### src/rtl/axis_pkt_arb.sv
// axis_pkt_arb: 2:1 packet-level round-robin AXI-Stream arbiter with per-source packet counters
module axis_pkt_arb #(
  parameter int DATA_W = 32,
  parameter int STRB_W = 4,
  parameter int DEST_W = 1,
  parameter int CNT_W  = 16
) (
  input  logic              aclk_0,
  input  logic              aresetn_0,
  input  logic [DATA_W-1:0] S_AXIS_0_tdata,
  input  logic [STRB_W-1:0] S_AXIS_0_tstrb,
  input  logic [DEST_W-1:0] S_AXIS_0_tdest,
  input  logic              S_AXIS_0_tid,
  input  logic              S_AXIS_0_tlast,
  input  logic              S_AXIS_0_tvalid,
  output logic              S_AXIS_0_tready,
  input  logic [DATA_W-1:0] S_AXIS_1_tdata,
  input  logic [STRB_W-1:0] S_AXIS_1_tstrb,
  input  logic [DEST_W-1:0] S_AXIS_1_tdest,
  input  logic              S_AXIS_1_tid,
  input  logic              S_AXIS_1_tlast,
  input  logic              S_AXIS_1_tvalid,
  output logic              S_AXIS_1_tready,
  output logic [DATA_W-1:0] M_AXIS_0_tdata,
  output logic [STRB_W-1:0] M_AXIS_0_tstrb,
  output logic [DEST_W-1:0] M_AXIS_0_tdest,
  output logic              M_AXIS_0_tid,
  output logic              M_AXIS_0_tlast,
  output logic              M_AXIS_0_tvalid,
  input  logic              M_AXIS_0_tready,
  output logic [CNT_W-1:0]  pkt_cnt_0,
  output logic [CNT_W-1:0]  pkt_cnt_1,
  output logic              busy
);
  typedef enum logic [1:0] {IDLE, GNT0, GNT1} state_t;
  state_t           state_q, state_d;
  logic             last_q, last_d;
  logic [CNT_W-1:0] cnt0_q, cnt0_d, cnt1_q, cnt1_d;
  logic             g0, g1, end0, end1;
  logic             unused_tid;
  assign unused_tid = S_AXIS_0_tid ^ S_AXIS_1_tid;
  assign g0   = state_q == GNT0;
  assign g1   = state_q == GNT1;
  assign end0 = g0 & S_AXIS_0_tvalid & M_AXIS_0_tready & S_AXIS_0_tlast;
  assign end1 = g1 & S_AXIS_1_tvalid & M_AXIS_0_tready & S_AXIS_1_tlast;
  assign busy = state_q != IDLE;
  assign pkt_cnt_0 = cnt0_q;
  assign pkt_cnt_1 = cnt1_q;
  // Zero-latency datapath mux; readies follow only the grant and downstream ready
  always_comb begin
    M_AXIS_0_tdata  = g1 ? S_AXIS_1_tdata : S_AXIS_0_tdata;
    M_AXIS_0_tstrb  = g1 ? S_AXIS_1_tstrb : S_AXIS_0_tstrb;
    M_AXIS_0_tdest  = g1 ? S_AXIS_1_tdest : S_AXIS_0_tdest;
    M_AXIS_0_tlast  = g1 ? S_AXIS_1_tlast : S_AXIS_0_tlast;
    M_AXIS_0_tvalid = g0 ? S_AXIS_0_tvalid : g1 ? S_AXIS_1_tvalid : 1'b0;
    M_AXIS_0_tid    = g1;
    S_AXIS_0_tready = g0 & M_AXIS_0_tready;
    S_AXIS_1_tready = g1 & M_AXIS_0_tready;
  end
  // Grant decision in IDLE, packet lock until tlast, then hand over or fall back to IDLE
  always_comb begin
    state_d = state_q;
    last_d  = last_q;
    cnt0_d  = cnt0_q;
    cnt1_d  = cnt1_q;
    unique case (state_q)
      IDLE: state_d = (S_AXIS_0_tvalid & S_AXIS_1_tvalid) ? (last_q ? GNT0 : GNT1) :
                      S_AXIS_0_tvalid ? GNT0 : S_AXIS_1_tvalid ? GNT1 : IDLE;
      GNT0: if (end0) begin
        last_d  = 1'b0;
        cnt0_d  = cnt0_q + 1'b1;
        state_d = S_AXIS_1_tvalid ? GNT1 : IDLE;
      end
      GNT1: if (end1) begin
        last_d  = 1'b1;
        cnt1_d  = cnt1_q + 1'b1;
        state_d = S_AXIS_0_tvalid ? GNT0 : IDLE;
      end
      default: state_d = IDLE;
    endcase
  end
  // State, round-robin pointer and counters; reset makes port 0 win first
  always_ff @(posedge aclk_0 or negedge aresetn_0) begin
    if (!aresetn_0) begin
      state_q <= IDLE;
      last_q  <= 1'b1;
      cnt0_q  <= '0;
      cnt1_q  <= '0;
    end else begin
      state_q <= state_d;
      last_q  <= last_d;
      cnt0_q  <= cnt0_d;
      cnt1_q  <= cnt1_d;
    end
  end
endmodule

### config.mk
export PLATFORM = asap7
export DESIGN_NAME = axis_pkt_arb
export DESIGN_NICKNAME = d
export VERILOG_FILES = /design/src/rtl/axis_pkt_arb.sv
export SDC_FILE = /design/constraint.sdc
export NUM_CORES = 1
export LEC_CHECK = 0
export BUFFER_PORTS_ARGS = -buffer_cell BUFx2_ASAP7_75t_R
export CORE_ASPECT_RATIO = 1.25
export CORE_MARGIN = 1.2
export CORE_UTILIZATION = 41
export CORNER = TC
export DETAILED_ROUTE_END_ITERATION = 8
export PLACE_DENSITY = 0.78
export SETUP_SLACK_MARGIN = 20.0
export SYNTH_ARGS = -nofsm -noshare
export SYNTH_HDL_FRONTEND = slang
export SYNTH_SLANG_ARGS = --single-unit
### constraint.sdc
# times in ps, capacitances in fF
create_clock -name aclk_0 -period 272 [get_ports aclk_0]
set_input_delay 54.4 -clock aclk_0 [delete_from_list [all_inputs] [get_ports aclk_0]]
set_output_delay 54.4 -clock aclk_0 [all_outputs]
set_load 3 [all_outputs]
== Word-level counts from Yosys, hierarchy flattened ==
Index checks and enable logic that the tools add are counted.

* Add/sub/neg operators: 2
* Reductions and logical operators: 7
* Eq/ne operators: 4
* Muxes and demuxes: 17
* Bitwise operators: 9

{| class="wikitable"
|+ Operators with widths
! operator !! number
|-
| $add 16x1->16 const B || 2
|-
| $mux 32 || 1
|-
| $mux 2 || 6
|-
| $and 1x1->1 || 9
|-
| $mux 1 || 7
|-
| $pmux 2 s3 || 1
|-
| $reduce_and 2->1 || 3
|-
| $mux 4 || 1
|-
| $ne 2x1->1 const B || 2
|-
| $reduce_bool 2->1 || 2
|-
| $reduce_and 3->1 || 1
|-
| $eq 2x1->1 const B || 1
|-
| $eq 2x2->1 const B || 1
|-
| $logic_not 2->1 || 1
|-
| $pmux 1 s2 || 1
|}

* Output and inout bits: 75
* Register bits: 35
* Word-level logic and storage cells: 43

== Logic depth before layout (Yosys ltp) ==
Gate-level depths: netlist of run 1.

* Word-level depth: 6
* Mapped depth: 6

== Worst setup path after synthesis of run 1 ==
Ideal clock, no wire load.

* Path type: flip-flop to output port
* Start: reg state_q[1]
* End: out M_AXIS_0_tdata[24]
* Path slack: -8.9 ps
* Stages on the path, launching flop included: 7
* Data arrival time: 226.5 ps
* Path buffers: 3
* Required time: 217.6 ps
* Path through: DFFASRHQNx1 > BUFx3 > INVx1 > NAND2x1 > BUFx2 > BUFx2 > AO21x1

* Word-level cells in the longest chain between the ends: 2

{| class="wikitable"
|+ RTL lines
! what !! line !! source
|-
| start, declared || 36 || <nowiki>state_t state_q, state_d;</nowiki>
|-
| start signal, assigned || 90 || <nowiki>state_q <= state_d;</nowiki>
|-
| $eq 2x2->1 || 43 || <nowiki>assign g1 = state_q == GNT1;</nowiki>
|-
| $mux 32 || 51 || <nowiki>M_AXIS_0_tdata = g1 ? S_AXIS_1_tdata : S_AXIS_0_tdata;</nowiki>
|-
| end, declared || 24 || <nowiki>output logic [DATA_W-1:0] M_AXIS_0_tdata,</nowiki>
|}

No other way between the ends.

== Worst setup path in the final report of run 1 ==
* Start: reg state_q[1]
* End: out M_AXIS_0_tvalid

* Word-level cells in the longest chain between the ends: 3

{| class="wikitable"
|+ RTL lines
! what !! line !! source
|-
| $eq 2x2->1 || 43 ||
|-
| $mux 1 || 55 || <nowiki>M_AXIS_0_tvalid = g0 ? S_AXIS_0_tvalid : g1 ? S_AXIS_1_tvalid : 1'b0;</nowiki>
|-
| $mux 1 * || 55 ||
|-
| end, declared || 29 || <nowiki>output logic M_AXIS_0_tvalid,</nowiki>
|}

Mark *: on every way between the ends. The rest lies on a longest branch, timed or not.

==> impl_metrics.json, run 1 <==
{
  "detail_route.vias_per_cell": 5.99,
  "grt_use_m2": 0.202,
  "grt_start_max_net_pins": 30,
  "worst_pin_slew_ps": 100,
  "holdCritPathClass": "primary input to async pin",
  "dieHeight_um": 12.6,
  "synth_warnings": 1,
  "floorplan.initialDensity": 0.422,
  "post_synthesis_xor_xnor_area_fraction": 0.115,
  "io_buffer_count": 155,
  "wl_per_cell_um": 1.88,
  "grt_pass1_wl_mm": 1.61,
  "die_area_um2": 132,
  "grt_use_m3": 0.186,
  "path_buf_inv": 4,
  "timing.final.setup_violations": 52,
  "r2r-start": "state_q[1]",
  "tritoncts": "done",
  "slew_headroom": 0.688,
  "grt_pass1_vias": 3268,
  "reg2reg_to": "pkt_cnt_1[13]",
  "clockBufferDepth": 2,
  "detailroute.via_count": 3357,
  "violations": "setup timing",
  "cp-start-kind": "flip-flop",
  "worstSetupEndpoint": "M_AXIS_0_tvalid",
  "clk_transition_reported_paths_ps": 32,
  "placement.cell_area_um2": 50.5,
  "fp.coreArea_um2": 80.4,
  "detail_route.wirelength_mm": 1.05,
  "crit_path_end_kind": "primary output",
  "cpLargestDelayFamily": "buffers and inverters",
  "grtUsageTotal": 0.0933,
  "std_cell_rows": 37,
  "totalPowerFinal_uw": 952,
  "gr-usage-m4": 0.0386,
  "synth-seq-cells": 35,
  "die_width_um": 10.5,
  "routabilityCongestion": 0.518,
  "critical_path.cell_chain": "BUFx3, BUFx6f, BUFx6f, AND3x1, AO21x1, BUFx3",
  "clk_root_buffer_cell": "BUFx2_ASAP7_75t_R",
  "post_layout_utilization_of_the_core": 0.685,
  "timing.critical_path.from": "state_q[1]",
  "worst_path_max_delay_cell": "DFFASRHQNx1_ASAP7_75t_R",
  "number_of_stages_on_the_worst_setup_path": 6,
  "cts-hold-fix-buffers": 0,
  "area_growth_pct": 62.3,
  "period_minus_slack_ps": 299,
  "ant_nets": 0,
  "top_usage_layer": "M2",
  "main_combinational_cell_family_by_area_after_synthesis": "simple AND/OR/NAND/NOR gates",
  "total_standard_cell_area_after_synthesis_um2": 33.9,
  "ir_drop_v": 0.00498,
  "preCtsSetupSlack_ps": 2.06,
  "worst_skew_pair_later_pin_latency_ps": 52,
  "worst-path-max-fanout": 5,
  "syn_area_per_cell_um2": 0.130,
  "dominantRegCellSynth": "DFFASRHQNx1_ASAP7_75t_R",
  "grt_setup_unrepaired": "true",
  "achievable-frequency_ghz": 3.34,
  "reg2reg_depth": 7,
  "cp_data_required_time_ps": 218,
  "h_tree_depth_reported_by_cts": 2,
  "max_cap_violations": 0,
  "cts_made_buffers": 5,
  "antennaDiodeCount": 0,
  "reg2reg_setup_slack_ps": -21,
  "drt_pass1_iterations": 4,
  "p_leak_uw": 0.0477,
  "timing.critical_path.slowest_cell_delay_ps": 69,
  "fin_crit_sh": 1.10,
  "globalRoute.totalOverflow": 0,
  "clock_sinks": 35,
  "status": "finished with violations",
  "critical_path_type": "flip-flop to primary output",
  "synth_compound_gate_area_share": 0.143,
  "ioPinCount": 158,
  "hold_viol_final": 0,
  "worstPathArrival_ps": 245,
  "drive_gt1_frac": 0.527,
  "async_reset_ff_frac": 1.00,
  "drc_markers": 0,
  "post_synth_and_or_nand_nor_area_fraction": 0.265,
  "synthAdderAreaFrac": 0,
  "finalClockSkew_ps": 5.28,
  "timing.final.max_slew_violations": 0,
  "post_synth_inst_count": 261,
  "final_nets": 568,
  "worst_slack_ps": -27.1,
  "synth.distinct_cells": 25,
  "number_of_drc_markers_in_iteration_0": 65,
  "post-route-cell-area_um2": 55.0,
  "detailed_place_hpwl_um": 839,
  "cellPowerDensity_nw_per_um2": 17300,
  "sequential_fraction_of_the_synthesis_area": 0.391
}
==> cells in the mapped netlist, types with 5 or more instances <==
library cell | number | area, um^2
DFFASRHQNx1_ASAP7_75t_R | 35 | 13.3
OR3x1_ASAP7_75t_R | 11 | 0.962
INVx1_ASAP7_75t_R | 39 | 1.71
XNOR2x2_ASAP7_75t_R | 21 | 3.37
AND3x1_ASAP7_75t_R | 42 | 3.67
NAND2x1_ASAP7_75t_R | 5 | 0.437
OR4x1_ASAP7_75t_R | 14 | 1.43
OR5x1_ASAP7_75t_R | 5 | 0.583
NOR2x1_ASAP7_75t_R | 6 | 0.525
BUFx2_ASAP7_75t_R | 13 | 0.948
AO21x1_ASAP7_75t_R | 41 | 3.59
==> repair_timing <==
action / 4_1_cts / 5_1_grt
endpoints found under the hold margin: 0 / 0
resized for setup: 43 / 35
gates cloned: 3 / 0
pin swaps: 8 / 22
setup buffers: 9 / 3
setup endpoints to repair: 61 / 68
==> placed cells by master (no fill, tap or decap), drive strengths merged <==
cell type,count
NAND2,5
OR3,11
NAND3,1
AND2,4
DFFASRHQN,35
NOR2,6
OA21,4
INV,39
OA22,1
AO21,41
OR5,5
AND5,1
XNOR2,24
OA211,1
OR2,3
NOR3,3
OR4,14
AND3,42
AO32,1
TIEHI,35
BUF,206
OAI21,4
==> how the worst min path moves through the flow <==
stage	cells after the start	start	to	slack [ps]
3_5_place_dp	2	pkt_cnt_1[15]	pkt_cnt_1[15]	67
2_1_floorplan	0	aresetn_0	last_q	28
3_3_place_gp	2	pkt_cnt_1[15]	pkt_cnt_1[15]	66
5_1_grt	1	aresetn_0	pkt_cnt_0[1]	7
4_1_cts	1	aresetn_0	pkt_cnt_0[13]	9
6_report	1	aresetn_0	pkt_cnt_0[14]	10
==> per-stage QoR <==
step / std cells / hold WS [ps] / setup TNS (ps)
floorplan: 295 / 27.7 / 0
global placement: 537 / 66.1 / 0
detailed placement: 537 / 66.9 / 0
CTS: 557 / 9.14 / -1028
global route: 560 / 7.32 / -1574
finish: 560 / 9.59 / -979
==> worst register-to-register path: stages (launching register included) <==
cell	delay, ps
DFFASRHQNx1_ASAP7_75t_R	69
BUFx3_ASAP7_75t_R	28
BUFx6f_ASAP7_75t_R	17
BUFx6f_ASAP7_75t_R	16
OR5x1_ASAP7_75t_R	47
BUFx6f_ASAP7_75t_R	25
OR4x1_ASAP7_75t_R	43
XNOR2x2_ASAP7_75t_R	31
==> cells by family after synthesis <==
family / count (synthesis)
AND/OR/NAND/NOR: 95
buffers and inverters: 54
AO/OA/AOI/OAI: 52
flip-flops: 35
XOR/XNOR: 24
other: 1
==> layer usage <==
metal | up-vias | wire [um]
M1 | 1292 | -
M2 | 1764 | 384
M3 | 259 | 485
M4 | 40 | 148
M5 | 2 | 33
M6 | 0 | 0
M7 | - | 0
==> final cells by class <==
type | instances | area (um^2)
tie | 35 | 1.53
tap | 74 | 2.16
inverter | 39 | 1.74
timing repair buffer | 198 | 17.4
fill | 425 | 25.4
sequential | 35 | 13.3
multi-input combinational | 171 | 18.2
clock buffer | 8 | 0.714
==> power by group <==
group	switching (uW)	internal (uW)
clock	48.7	41.1
combinational	329	358
sequential	17.6	157
==> registers in the layout, summed over array words and instances (netlist names) <==
| signal | count |
|---|---|
| pkt_cnt_0 | 16 |
| state_q | 2 |
| pkt_cnt_1 | 16 |
| last_q | 1 |
Power figures use the tool's default switching activity.
==> inputs of run 2 (changes only) <==
CTS_CLUSTER_SIZE = 20   (was not set)
PLACE_DENSITY = 0.75   (was 0.78)
==> impl_metrics.json, run 2 (synthesis gave the netlist of run 1 again) <==
{
  "status": "finished with violations",
  "violations": "setup timing",
  "cts_made_buffers": 5,
  "most-common-layout-cells": "BUFx2_ASAP7_75t_R (117), BUFx3_ASAP7_75t_R (63), AND3x1_ASAP7_75t_R (42)",
  "clk_root_buffer_cell": "BUFx2_ASAP7_75t_R",
  "drive_gt1_frac": 0.530,
  "grt_start_max_net_pins": 25,
  "final_sum_of_negative_setup_slack_ps": -1347,
  "floorplan.initialDensity": 0.422,
  "area_growth_pct": 63.0,
  "timing.final.max_slew_violations": 0,
  "final_nets": 571,
  "antennaDiodeCount": 0,
  "gr-usage-m4": 0.0362,
  "die_area_um2": 132,
  "hold_viol_final": 0,
  "cpLargestDelayFamily": "buffers and inverters",
  "fin_crit_sh": 1.12,
  "achievable-frequency_ghz": 3.28,
  "io_buffer_count": 155,
  "ant_nets": 0,
  "timing.final.setup_violations": 59,
  "grt_use_m2": 0.200,
  "worst_pin_slew_ps": 109,
  "multi_input_combinational_cell_area_um2": 18.2,
  "tritoncts": "done",
  "drt_pass1_iterations": 3,
  "h_tree_depth_reported_by_cts": 2,
  "critical_path.cell_chain": "BUFx3, BUFx6f, BUFx6f, AND3x1, AO21x1, BUFx3",
  "holdCritPathClass": "primary input to async pin",
  "drc_markers": 0,
  "number_of_drc_markers_in_iteration_0": 114,
  "cellPowerDensity_nw_per_um2": 17500,
  "max_cap_violations": 0,
  "globalRoute.totalOverflow": 0,
  "cp_data_required_time_ps": 218,
  "crit_path_end_kind": "primary output",
  "seq_area_um2": 13.3,
  "die_width_um": 10.5,
  "cp-start-kind": "flip-flop",
  "detailed_place_hpwl_um": 811,
  "ir_drop_v": 0.00461,
  "finalClockSkew_ps": 4.84,
  "grt_setup_unrepaired": "true",
  "filler_cell_count": 448,
  "ioPinCount": 158,
  "critical_path_type": "flip-flop to primary output",
  "p_leak_uw": 0.0481,
  "grt_use_m3": 0.175,
  "grt_pass1_vias": 3209,
  "worstPathArrival_ps": 251,
  "routabilityCongestion": 0.518,
  "timing.critical_path.slowest_cell_delay_ps": 73,
  "detail_route.wirelength_mm": 1.04,
  "std_cell_rows": 37,
  "period_minus_slack_ps": 305,
  "worst_skew_pair_later_pin_latency_ps": 52,
  "worst_path_max_delay_cell": "DFFASRHQNx1_ASAP7_75t_R",
  "fp.coreArea_um2": 80.4,
  "slew_headroom": 0.658,
  "clock_sinks": 35,
  "wl_per_cell_um": 1.85,
  "dieHeight_um": 12.6,
  "grtUsageTotal": 0.0913,
  "clockBufferDepth": 2,
  "detailroute.via_count": 3402,
  "worst_slack_ps": -33.3,
  "top_usage_layer": "M2",
  "path_buf_inv": 4,
  "hold_ws_ps": 9.50,
  "mostFrequentLayoutCell": "BUFx2_ASAP7_75t_R",
  "worst-path-max-fanout": 2,
  "clk_transition_reported_paths_ps": 32,
  "detail_route.vias_per_cell": 6.04,
  "grt_pass1_wl_mm": 1.58,
  "cts-hold-fix-buffers": 0
}
run 2: cell types whose count changed in the layout (fill, tap and decap cells not counted):
cell                 previous run  this run
BUFx10_ASAP7_75t_R              2         1
BUFx2_ASAP7_75t_R             119       117
BUFx12f_ASAP7_75t_R             2         1
NAND2x1_ASAP7_75t_R             4         3
INVx3_ASAP7_75t_R               0         2
INVx4_ASAP7_75t_R               0         1
BUFx3_ASAP7_75t_R              62        63
NOR2x1_ASAP7_75t_R              5         6
BUFx8_ASAP7_75t_R               0         1
NAND2x2_ASAP7_75t_R             1         2
BUFx6f_ASAP7_75t_R             21        22
INVx2_ASAP7_75t_R               2         0
BUFx4f_ASAP7_75t_R              0         3
NOR2x2_ASAP7_75t_R              1         0
run 2: repair_timing:
item	in CTS	in global routing
setup endpoints to repair	56	68
pin swaps	22	22
setup buffers	10	5
cloned	3	1
resized for setup	80	6
run 2: power breakdown:
part | leakage (uW) | switching (uW) | total (uW) | internal [uW]
clock | 0.000964 | 50.8 | 98.5 | 47.8
sequential | 0.00587 | 17.6 | 175 | 157
combinational | 0.0413 | 331 | 692 | 361
total | 0.0481 | 400 | 966 | 566
run 2: worst reg2reg max path: stages (launching register included):
cell	delay, ps
DFFASRHQNx1_ASAP7_75t_R	73
BUFx3_ASAP7_75t_R	28
BUFx6f_ASAP7_75t_R	18
BUFx4f_ASAP7_75t_R	20
OR5x1_ASAP7_75t_R	48
BUFx6f_ASAP7_75t_R	26
OR4x1_ASAP7_75t_R	43
XNOR2x2_ASAP7_75t_R	31
run 2: path summary, 6_finish.rpt:
| kind | from | end | slack [ps] | cells past startpoint |
|---|---|---|---|---|
| worst max-delay path | state_q[1] | M_AXIS_0_tvalid | -33 | 6 |
| worst min-delay path | aresetn_0 | pkt_cnt_0[14] | 10 | 1 |
| worst max register to register | state_q[1] | pkt_cnt_1[13] | -30 | 7 |
| worst min register to register | pkt_cnt_1[15] | pkt_cnt_1[15] | 65 | 2 |
| max in group asynchronous | aresetn_0 | pkt_cnt_0[7] | 180 | 2 |
| min in group aclk_0 | S_AXIS_1_tvalid | state_q[1] | 56 | 5 |
run 2: metrics by stage:
stage	instances	instance area (um^2)	setup WS (ps)	util	total power [uW]
final	563	55.3	-33.3	0.688	966
after global routing	563	55.3	-43.3	0.688	1000
after CTS	557	54.5	-33.6	0.678	949
after floorplan	295	35.7	4.74	-	561
after detailed placement	536	50.3	-0.0620	0.626	742
after global placement	536	50.3	2.71	0.626	740
run 2: layout make-up:
type | count | share of cell area
tie | 35 | 0.0277
sequential | 35 | 0.240
inverter | 39 | 0.0322
clock buffer | 7 | 0.0134
multi-input combinational | 171 | 0.330
tap | 74 | 0.0390
clock inverter | 1 | 0.00132
timing repair buffer | 201 | 0.316
run 2: per-layer routing:
metal,vias up,wire length [um]
M1,1297,-
M2,1808,376
M3,250,466
M4,45,148
M5,2,50
M6,0,0
M7,-,0
==> inputs of run 3 (changes only) <==
GPL_TIMING_DRIVEN = 0   (was not set)
==> impl_metrics.json, run 3 (synthesis gave the netlist of run 1 again) <==
{
  "status": "finished with violations",
  "violations": "setup timing",
  "fin_crit_sh": 1.14,
  "critical_path_type": "flip-flop to primary output",
  "grt_start_max_net_pins": 36,
  "grt_pass1_vias": 3208,
  "fp.coreArea_um2": 80.4,
  "detail_route.vias_per_cell": 6.03,
  "finalClockSkew_ps": 4.77,
  "clockBufferDepth": 2,
  "antennaDiodeCount": 0,
  "cts_made_buffers": 5,
  "worst-path-max-fanout": 10,
  "drive_gt1_frac": 0.538,
  "area_growth_pct": 63.8,
  "worst_skew_pair_later_pin_latency_ps": 52,
  "tritoncts": "done",
  "grt_setup_unrepaired": "true",
  "reg2reg_to": "pkt_cnt_0[15]",
  "routabilityCongestion": 0.523,
  "clk_root_buffer_cell": "BUFx2_ASAP7_75t_R",
  "die_area_um2": 132,
  "worstSetupEndpoint": "M_AXIS_0_tdata[28]",
  "drt_pass1_iterations": 2,
  "ir_drop_v": 0.00392,
  "cp_data_required_time_ps": 218,
  "r2r-start": "state_q[1]",
  "grtUsageTotal": 0.0926,
  "io_buffer_count": 155,
  "ant_nets": 0,
  "clk_transition_reported_paths_ps": 30,
  "seq_area_um2": 13.3,
  "die_width_um": 10.5,
  "globalRoute.totalOverflow": 0,
  "worst_slack_ps": -38.0,
  "timing.final.max_slew_violations": 0,
  "detailroute.via_count": 3426,
  "filler_cell_count": 464,
  "multi_input_combinational_cell_area_um2": 18.2,
  "timing.critical_path.from": "state_q[1]",
  "ioPinCount": 158,
  "reg2reg_setup_slack_ps": -11,
  "h_tree_depth_reported_by_cts": 2,
  "number_of_drc_markers_in_iteration_0": 101,
  "grt_pass1_wl_mm": 1.59,
  "wl_per_cell_um": 1.87,
  "max_cap_violations": 0,
  "cellPowerDensity_nw_per_um2": 17400,
  "timing.final.setup_violations": 50,
  "final_nets": 576,
  "achievable-frequency_ghz": 3.23,
  "detailed_place_hpwl_um": 827,
  "std_cell_rows": 37,
  "floorplan.initialDensity": 0.422,
  "reg2reg_depth": 6,
  "final_sum_of_negative_setup_slack_ps": -1374,
  "p_leak_uw": 0.0487,
  "hold_viol_final": 0,
  "cts-hold-fix-buffers": 0,
  "detail_route.wirelength_mm": 1.06,
  "dieHeight_um": 12.6,
  "totalPowerFinal_uw": 967,
  "cp-start-kind": "flip-flop",
  "drc_markers": 0,
  "placed_cells": 524,
  "worstPathArrival_ps": 256,
  "holdCritPathClass": "primary input to async pin",
  "worst_pin_slew_ps": 162,
  "slew_headroom": 0.494,
  "most-common-layout-cells": "BUFx2_ASAP7_75t_R (140), BUFx3_ASAP7_75t_R (47), AND3x1_ASAP7_75t_R (42)",
  "clock_sinks": 35,
  "crit_path_end_kind": "primary output",
  "period_minus_slack_ps": 310,
  "post_layout_nonfiller_instances": 568,
  "mostFrequentLayoutCell": "BUFx2_ASAP7_75t_R"
}
==> run 3: changes by cell type in the layout (fill, tap and decap cells not counted), moves of 2 or more <==
cell	change
BUFx4f_ASAP7_75t_R	-3
BUFx2_ASAP7_75t_R	+23
NOR2x1_ASAP7_75t_R	-2
BUFx3_ASAP7_75t_R	-16
INVx3_ASAP7_75t_R	-2
NOR2x2_ASAP7_75t_R	+2
BUFx6f_ASAP7_75t_R	+2
==> run 3: how the worst min path moves through the flow <==
| stage | end | slack (ps) | depth (start not counted) |
|---|---|---|---|
| 4_1_cts | pkt_cnt_0[1] | 26 | 1 |
| 3_5_place_dp | pkt_cnt_1[15] | 66 | 2 |
| 3_3_place_gp | pkt_cnt_1[15] | 66 | 2 |
| 5_1_grt | pkt_cnt_0[14] | 23 | 1 |
| 2_1_floorplan | last_q | 28 | 0 |
| 6_report | pkt_cnt_0[14] | 22 | 1 |
==> run 3: where the power goes <==
part	total, uW	switching [uW]	internal [uW]
clock network	89.4	48.3	41.2
logic	702	337	365
registers	176	18.4	157
total	967	404	564
==> run 3: worst max-delay path: stages (launching register included) <==
cell                     delay (ps)
DFFASRHQNx1_ASAP7_75t_R          69
BUFx6f_ASAP7_75t_R               27
INVx8_ASAP7_75t_R                10
NAND2x2_ASAP7_75t_R              11
BUFx6f_ASAP7_75t_R               22
BUFx12f_ASAP7_75t_R              19
AO21x2_ASAP7_75t_R               25
BUFx6f_ASAP7_75t_R               18
==> run 3: per-layer routing <==
layer	part of all wire	vias to the layer above	GRT usage	wire length (um)
M7	0	-	0	0
M5	0.041	2	0.0334	44
M3	0.46	247	0.183	492
M1	-	1310	-	-
M2	0.36	1820	0.197	379
M6	0	0	0	0
M4	0.14	47	0.0386	145
==> run 3: area by class of cell <==
cell class / instances / area share
Multi-Input combinational cell: 171 / 0.327
Timing Repair Buffer: 191 / 0.285
Sequential cell: 35 / 0.239
Tap cell: 74 / 0.0388
Buffer: 15 / 0.0357
Inverter: 39 / 0.0338
Tie cell: 35 / 0.0276
Clock buffer: 8 / 0.0129
==> run 3: what timing repair did <==
item | in CTS | in global routing
setup endpoints to repair | 64 | 67
pin swaps | 14 | 10
setup buffers | 26 | 8
cloned | 1 | 1
resized for setup | 62 | 16
==> run 3: per-stage QoR <==
step	utilization	cell area [um^2]	hold WS (ps)	setup slack [ps]
global placement	0.612	49.2	65.7	-9.91
detailed placement	0.612	49.2	66.2	-9.97
floorplan	-	35.7	27.7	4.74
global route	0.691	55.6	22.9	-48.6
CTS	0.675	54.3	25.9	-39.5
finish	0.691	55.6	22.3	-38.0
